$ cat src/rtl/dmem_arbiter.sv
// Shares the single data-memory port between the CPU memory stage and one device master.
// One access per IDLE -> ACC -> RESP pass; a CPU-grant counter bounds device starvation.
module dmem_arbiter #(
    parameter int STARVE_LIMIT = 4,
    parameter int CW           = 3
) (
    input  logic        i_clock,
    input  logic        i_reset,
    input  logic        i_cpu_req,
    input  logic        i_cpu_we,
    input  logic [31:0] i_cpu_addr,
    input  logic [31:0] i_cpu_wdata,
    input  logic [2:0]  i_cpu_op,
    output logic        o_cpu_ack,
    output logic [31:0] o_cpu_rdata,
    output logic        o_cpu_stall,
    input  logic        i_dev_req,
    input  logic        i_dev_we,
    input  logic [31:0] i_dev_addr,
    input  logic [31:0] i_dev_wdata,
    input  logic [2:0]  i_dev_op,
    output logic        o_dev_ack,
    output logic [31:0] o_dev_rdata,
    output logic [31:0] o_dmemaddr,
    output logic [31:0] o_dmemdatain,
    output logic [2:0]  o_dmemop,
    output logic        o_dmemwe,
    output logic        o_dmemrdclk,
    output logic        o_dmemwrclk,
    input  logic [31:0] i_dmemdataout
);
    // state  | meaning
    // IDLE   | arbitrate between pending requests
    // ACC    | dmem port driven from the granted master, write commits on negedge
    // RESP   | granted master acked, read data forwarded from dmem
    localparam logic [1:0] S_IDLE = 2'd0;
    localparam logic [1:0] S_ACC  = 2'd1;
    localparam logic [1:0] S_RESP = 2'd2;

    localparam logic G_CPU = 1'b0;
    localparam logic G_DEV = 1'b1;

    localparam logic [CW-1:0] LIMIT = CW'(STARVE_LIMIT);

    logic [1:0]    r_state;
    logic          r_gnt;
    logic [CW-1:0] r_starve_cnt;
    logic          r_we;

    logic          w_pick_dev;
    logic          w_sel_we;
    logic [31:0]   w_sel_addr;
    logic [31:0]   w_sel_wdata;
    logic [2:0]    w_sel_op;
    logic          w_in_acc;
    logic          w_in_resp;

    assign w_pick_dev  = i_dev_req & (~i_cpu_req | (r_starve_cnt == LIMIT));
    assign w_sel_we    = (r_gnt == G_DEV) ? i_dev_we    : i_cpu_we;
    assign w_sel_addr  = (r_gnt == G_DEV) ? i_dev_addr  : i_cpu_addr;
    assign w_sel_wdata = (r_gnt == G_DEV) ? i_dev_wdata : i_cpu_wdata;
    assign w_sel_op    = (r_gnt == G_DEV) ? i_dev_op    : i_cpu_op;
    assign w_in_acc    = (r_state == S_ACC);
    assign w_in_resp   = (r_state == S_RESP);

    always_ff @(posedge i_clock or posedge i_reset) begin
        if (i_reset) begin
            r_state      <= S_IDLE;
            r_gnt        <= G_CPU;
            r_starve_cnt <= '0;
            r_we         <= 1'b0;
        end else begin
            case (r_state)
                S_IDLE: begin
                    if (i_cpu_req | i_dev_req) begin
                        r_gnt   <= w_pick_dev;
                        r_state <= S_ACC;
                        // only a CPU win over a waiting device counts toward starvation
                        if (!w_pick_dev && i_dev_req)
                            r_starve_cnt <= (r_starve_cnt == LIMIT) ? r_starve_cnt
                                                                    : r_starve_cnt + 1'b1;
                        else
                            r_starve_cnt <= '0;
                    end
                end
                S_ACC: begin
                    r_we    <= w_sel_we;
                    r_state <= S_RESP;
                end
                S_RESP:  r_state <= S_IDLE;
                default: r_state <= S_IDLE;
            endcase
        end
    end

    always_comb begin
        o_dmemaddr   = 32'd0;
        o_dmemdatain = 32'd0;
        o_dmemop     = 3'd0;
        o_dmemwe     = 1'b0;
        if (w_in_acc) begin
            o_dmemaddr   = w_sel_addr;
            o_dmemdatain = w_sel_wdata;
            o_dmemop     = w_sel_op;
            o_dmemwe     = w_sel_we;
        end
    end

    assign o_cpu_ack   = w_in_resp & (r_gnt == G_CPU);
    assign o_dev_ack   = w_in_resp & (r_gnt == G_DEV);
    assign o_cpu_rdata = (o_cpu_ack && !r_we) ? i_dmemdataout : 32'd0;
    assign o_dev_rdata = (o_dev_ack && !r_we) ? i_dmemdataout : 32'd0;
    assign o_cpu_stall = i_cpu_req & ~o_cpu_ack;

    assign o_dmemrdclk = i_clock;
    assign o_dmemwrclk = ~i_clock;

endmodule

$ cat config.mk
export PLATFORM = asap7
export DESIGN_NAME = dmem_arbiter
export DESIGN_NICKNAME = d
export VERILOG_FILES = /design/src/rtl/dmem_arbiter.sv
export SDC_FILE = /design/constraint.sdc
export NUM_CORES = 1
export LEC_CHECK = 0
export BUFFER_PORTS_ARGS = -buffer_cell BUFx2_ASAP7_75t_R
export CORE_MARGIN = 0.75
export CORE_UTILIZATION = 35
export CORNER = BC
export DETAILED_ROUTE_END_ITERATION = 12
export PLACE_DENSITY_LB_ADDON = 0.08
export SYNTH_ARGS = -nofsm -noshare
export SYNTH_HDL_FRONTEND = slang
export SYNTH_SLANG_ARGS = --single-unit
$ cat constraint.sdc
# times in ps, capacitances in fF
create_clock -name i_clock -period 190 [get_ports i_clock]
set_input_delay 19 -clock i_clock [delete_from_list [all_inputs] [get_ports i_clock]]
set_output_delay 19 -clock i_clock [all_outputs]
set_load 2 [all_outputs]
=== Word level (Yosys, flattened, before mapping) ===
Cells that the tools add are included.

* Word-level logic and storage cells: 42
* Register bits: 7
* Input bits: 172
* Output and inout port bits: 137

* Eq/ne operators: 5
* Reduce and logical (&&, ||, !) cells: 8
* Mux-type cells: 14
* Bitwise operators: 10
* Add/subtract/negate cells: 1

{| class="wikitable"
|+ Operators with widths
! kind !! number
|-
| $mux W32 || 6
|-
| $mux W3 || 4
|-
| $and A1 B1 Y1 || 4
|-
| $ne A2 B2 Y1 const B || 2
|-
| $not A1 Y1 || 4
|-
| $pmux W2 S2 || 1
|-
| $add A3 B1 Y3 const B || 1
|-
| $eq A3 B3 Y1 const B || 1
|-
| $logic_and A1 B1 Y1 || 3
|-
| $reduce_and A3 Y1 || 1
|-
| $eq A2 B1 Y1 const B || 1
|-
| $eq A2 B2 Y1 const B || 1
|-
| $logic_not A1 Y1 || 2
|-
| $logic_not A2 Y1 || 1
|-
| $mux W1 || 2
|-
| $mux W2 || 1
|-
| $or A1 B1 Y1 || 2
|-
| $reduce_and A2 Y1 || 1
|}

=== Longest topological paths before layout ===
Gate-level depths: netlist of run 1.

* Word-level depth: 7
* Gate-level depth with buffers: 7
* Mapped depth without buffers: 4

==> out/metrics.yaml, run 1 <==
outcome:
  status: "complete, but fails checks"
  violations: "negative setup slack"
cts:
  cts_root_buffer: "BUFx2"
  clock_latency_ps: 29
  cts_tree: "done"
  clkTransAtPathRegs_ps: 14
  clk_path_buf_depth: 2
  cts_buffers: 3
  htreeDepth: 1
worst_hold_path:
  hold_class: "in2async"
layout:
  diodes: 0
  final_common_cell: "BUFx2"
  finalNetCount: 828
  postLayoutCellArea_um2: 61.4
  layout_common_cells: "BUFx2, AND2x2, AO21x1"
  areaGrowthSynthToFinish_pct: 92.5
  fill_cells: 546
  drive_gt1_share_pct: 83.5
critical_path:
  slowest_stage: "DFFASRHQNx1"
  cp-end-kind: "output port"
  timing.rr.start: "r_state[1]"
  max_stage_delay_ps: 42
  critPathLaunchType: "register"
  crit_chain: "BUFx6f, INVx3, BUFx10, AO21x1, AND2x2, BUFx2"
  critical_path_arrival_ps: 193
  cp-startpoint: "r_gnt"
  crit_fanout: 50
  criticalPathCategory: "reg2out"
  crit_required_ps: 171
floorplanning:
  die_area_um2: 122
  io_pins: 309
  fp.coreArea_um2: 89.8
  start_util_pct: 35.5
  die_w_um: 11.0
  die_h_um: 11.0
  rows: 35
placed_design:
  place_congestion: 0.601
  hpwl_um: 1060
  postPlaceCellArea_um2: 55.5
  io_buffers: 308
  pre_cts_slack_ps: 10.9
route:
  initialDrtViolationCount: 79
  drtAntennaViolNets: 0
  drt-total-wl_um: 1330
  vias_per_cell: 5.82
  drt_pre_antenna_iters: 4
  post_drt_wl_per_cell_um: 1.83
  vias: 4216
  drc_errors: 0
sta:
  setup_viol: 132
  max-slew-margin-rel_pct: 76.5
  rsz0062_at_grt: "true"
  skew_ps: 1.70
  maxSlewViolCount: 0
  fin_crit_sh_pct: 111
  setup_slack_ps: -21.6
  max_clock_freq_mhz: 4730
  period_minus_slack_ps: 212
  hold_viol_final: 0
  worst_pin_slew_ps: 75.2
synthesis:
  post_synth.cell_area_avg_um2: 0.0925
  seq_area_frac_synth_pct: 8.32
  synth_area_um2: 31.9
  synthCells: 345
  synth_top_cell_by_area: "AND2x2"
  ys_warn_count: 1
  synthTopCellsByArea: "AND2x2, AO21x1, DFFASRHQNx1"
  ys_ff_latch: 7
  synth_top_area_share_pct: 55.1
  ys_types: 21
pwr:
  leakage_nw: 49.4
  powerDensity_nw_per_um2: 32500
  irDropWorstVdd_uv: 11100
global_routing:
  grt_pass1_wl_um: 1950
  grt_usage_pct: 12.1
  gr-total-overflow: 0
  grt_max_degree: 51
  grt_pass1_vias: 4119
job:
  maxCapViolations: 0
[cells in the mapped netlist]
library cell and count:
OR3x1 1, XOR2x2 1, DFFASRHQNx1 7, INVx1 8
INVx3 1, OR3x2 1, OA211x2 1, BUFx6f 2
AND3x1 6, OA21x2 2, AND2x2 201, INVx2 1
BUFx2 22, NOR2x1 5, BUFx3 7, NAND2x1 2
AO21x1 70, AND4x2 3, AND5x1 1, TIEHIx1 1
OAI21x1 2
[routing by layer]
| metal | vias to the layer above | GRT usage [%] | wire, µm |
|---|---|---|---|
| M1 | 1698 | - | - |
| M2 | 1939 | 23.9 | 404 |
| M3 | 400 | 21.6 | 556 |
| M4 | 179 | 7.47 | 219 |
| M5 | 0 | 7.11 | 144 |
| M6 | 0 | 0 | 0 |
| M7 | - | 0 | 0 |
[worst max-delay path, delay by kind of cell, from the launching register on]
family,cells,cell delay (ps)
DFF,1,42
and+or+nand+nor,1,14
AOI/OAI and AO/OA,1,27
buffers and inverters,4,57
[cell type report]
class                           count  area (µm²)  area share [%]
Sequential cell                     7        2.65            4.32
Inverter                            9       0.437           0.712
Timing Repair Buffer              329        27.2            44.3
Clock inverter                      1      0.0437          0.0712
Tap cell                           70        2.04            3.32
Clock buffer                        6       0.437           0.712
Multi-Input combinational cell    296        28.3            46.0
Tie cell                            7       0.306           0.499
[kinds of logic (layout without fill, tap and decap cells)]
kind of cell | after synthesis | after routing | synth area share, %
AOI/OAI and AO/OA | 75 | 75 | 20.9
other | 1 | 7 | 0.137
xor gates and xnor gates | 1 | 1 | 0.503
DFF | 7 | 7 | 8.32
buffers and inverters | 41 | 345 | 9.37
and+or+nand+nor | 220 | 220 | 60.7
[per-stage QoR]
| stage | TNS (ps) | hold slack (ps) | util, % | cells | power (W) |
|---|---|---|---|---|---|
| 2_1_floorplan | 0 | 16.4 | - | 351 | 0.00133 |
| 3_3_place_gp | 0 | 27.4 | 61.9 | 710 | 0.00173 |
| 3_5_place_dp | 0 | 27.6 | 61.9 | 710 | 0.00174 |
| 4_1_cts | -610 | 9.26 | 64.7 | 722 | 0.00189 |
| 5_1_grt | -2079 | 9.35 | 68.4 | 725 | 0.00208 |
| 6_report | -1464 | 9.02 | 68.4 | 725 | 0.00200 |
[timing repair]
item                                    CTS  global route
setup buffers                             3             1
cloned                                    4             2
pin swaps                                 6            32
gates resized for setup                  59            72
endpoints found under the hold margin     7             0
hold buffers                              1             0
endpoints found under the setup margin  132           132
[sequential cells by signal, indices dropped and copies added (netlist names)]
signal	cells
r_we	1
r_starve_cnt	3
r_state	2
r_gnt	1
[report_power, final]
part | internal (W) | leakage [nW] | total (W) | switching (W)
Combinational | 0.00103 | 48.3 | 0.00181 | 0.000776
Sequential | 0.0000801 | 0.772 | 0.000103 | 0.0000231
Clock | 0.0000428 | 0.277 | 0.0000851 | 0.0000423
[worst paths after layout]
check | end | slack [ps] | cells past startpoint
max | o_dmemaddr[28] | -22 | 6
min | r_starve_cnt[1] | 9 | 3
max reg2reg | r_starve_cnt[2] | 29 | 5
min reg2reg | r_we | 53 | 2
max in group asynchronous | r_we | 172 | 3
min in group i_clock | r_gnt | 13 | 3
Power figures use the tool's default switching activity.
==> run 2, diff against run 1 <==
--- a/config.mk
+++ b/config.mk
@@ -11,6 +11,7 @@
 export CORNER = BC
 export DETAILED_ROUTE_END_ITERATION = 12
 export PLACE_DENSITY_LB_ADDON = 0.08
+export SKIP_LAST_GASP = 1
 export SYNTH_ARGS = -nofsm -noshare
 export SYNTH_HDL_FRONTEND = slang
 export SYNTH_SLANG_ARGS = --single-unit
==> out/metrics.yaml, run 2 (same netlist as run 1, synthesis figures left out) <==
job:
  maxCapViolations: 0
sta:
  rsz0062_at_grt: "true"
  max_clock_freq_mhz: 4880
  hold_viol_final: 0
  worst_pin_slew_ps: 59.4
  setup_viol: 132
  setup_slack_ps: -14.7
  period_minus_slack_ps: 205
  skew_ps: 1.67
  fin_tns_setup_ps: -1219
  fin_crit_sh_pct: 108
  hold-worst-slack_ps: 8.52
  maxSlewViolCount: 0
  max-slew-margin-rel_pct: 81.4
floorplanning:
  start_util_pct: 35.5
  die_area_um2: 122
  io_pins: 309
  fp.coreArea_um2: 89.8
  rows: 35
  die_w_um: 11.0
  die_h_um: 11.0
placed_design:
  postPlaceCellArea_um2: 55.5
  place_inst: 710
  pre_cts_slack_ps: 10.9
  hpwl_um: 1060
  io_buffers: 308
  place_congestion: 0.601
worst_hold_path:
  hold_class: "in2async"
cts:
  cts_tree: "done"
  htreeDepth: 1
  clock_latency_ps: 29
  cts_root_buffer: "BUFx2"
  clk_path_buf_depth: 2
  clkTransAtPathRegs_ps: 14
  cts_buffers: 3
pwr:
  powerDensity_nw_per_um2: 32900
  p_sw_share_pct: 42.3
  switchingPower_w: 0.000823
  irDropWorstVdd_uv: 9970
  clkPwrFrac_pct: 4.4
  leakage_nw: 45.8
  combPwrFrac_pct: 90.3
  p_int_w: 0.00112
  p_seq_share_pct: 5.3
critical_path:
  critical_path_arrival_ps: 186
  crit_chain: "BUFx6f, INVx3, BUFx10, AO21x1, AND2x2, BUFx2"
  crit_fanout: 50
  cp_num_buf_inv: 4
  criticalPathCategory: "reg2out"
  crit_family: "buffers and inverters"
  reg2reg_depth: 5
  cp-end-kind: "output port"
  timing.rr.start: "r_state[1]"
  max_stage_delay_ps: 42
  critPathLaunchType: "register"
  reg2reg_to: "r_starve_cnt[2]"
  r2r_slack_ps: 31
  slowest_stage: "DFFASRHQNx1"
  crit_required_ps: 171
route:
  drt_pre_antenna_iters: 2
  initialDrtViolationCount: 81
  dr_wl_m4_um: 210
  post_drt_wl_per_cell_um: 1.77
  drt-total-wl_um: 1290
  m3WireLength_um: 520
  drtAntennaViolNets: 0
  vias_per_cell: 5.71
  vias: 4136
  m2_length_um: 404
  drc_errors: 0
global_routing:
  gr-total-overflow: 0
  grt_pass1_vias: 4105
  grt_pass1_wl_um: 1940
  grt_max_degree: 51
  grt_usage_pct: 12.1
layout:
  regMostFlops: "r_starve_cnt"
  final_common_cell: "BUFx2"
  drive_gt1_share_pct: 83.3
  diodes: 0
  postLayoutCellArea_um2: 59.2
  fill_cells: 567
  reg.largest.list: "r_starve_cnt: 3 flops, r_state: 2 flops"
  layout_common_cells: "BUFx2, AND2x2, AO21x1"
  largest_reg_flops: 3
  areaGrowthSynthToFinish_pct: 85.5
  finalNetCount: 827
  layout.cells.non_filler: 724
outcome:
  violations: "negative setup slack"
  status: "complete, but fails checks"
run 2: per-layer routing:
layer | vias up | share of wire, % | track usage (%)
M1 | 1696 | - | -
M2 | 1880 | 31 | 24.2
M3 | 381 | 40 | 21.4
M4 | 179 | 16 | 7.34
M5 | 0 | 12 | 7.21
M6 | 0 | 0 | 0
M7 | - | 0 | 0
run 2: area by class of cell:
cell class	count	area [µm²]	area share, %
Tie cell	7	0.306	0.517
Clock buffer	6	0.437	0.739
Multi-Input combinational cell	296	27.3	46.2
Tap cell	70	2.04	3.45
Timing Repair Buffer	328	25.9	43.8
Inverter	9	0.437	0.739
Sequential cell	7	2.65	4.48
Clock inverter	1	0.0437	0.0739
run 2: worst max-delay path by stage:
stage | slack, ps | endpoint | start | depth (start not counted)
floorplan | 28 | o_cpu_rdata[10] | r_state[1] | 4
finish | -15 | o_dmemdatain[11] | r_gnt | 6
global route | -21 | o_dmemaddr[15] | r_state[1] | 6
CTS | -8 | o_dmemdatain[11] | r_gnt | 6
global placement | 14 | o_dmemaddr[0] | r_gnt | 5
detailed placement | 11 | o_dmemaddr[0] | r_gnt | 5
run 2: metrics by stage:
step	utilization (%)	power, W
after floorplan	-	0.00133
after global placement	61.9	0.00173
after detailed placement	61.9	0.00174
after CTS	64.4	0.00188
after global routing	65.9	0.00203
final	65.9	0.00194
run 2: power by group through the flow:
stage	Clock, W	Combinational, W	Sequential (W)
after floorplan	0.0000211	0.00121	0.000103
after global placement	0.0000299	0.00158	0.000115
after detailed placement	0.0000299	0.00159	0.000115
after CTS	0.0000857	0.00169	0.000104
after global routing	0.0000910	0.00183	0.000105
final	0.0000848	0.00176	0.000104
run 2: tightest hold or removal path, stage by stage:
cell   delay, ps
BUFx2         11
BUFx2         12
INVx1         19
run 2: repair_timing:
action,4_1_cts,5_1_grt
hold buffers,1,0
gates cloned,4,1
endpoints found under the setup margin,132,132
pin swaps,5,15
resized for setup,38,26
hold endpoints to repair,7,0
setup buffers,3,1
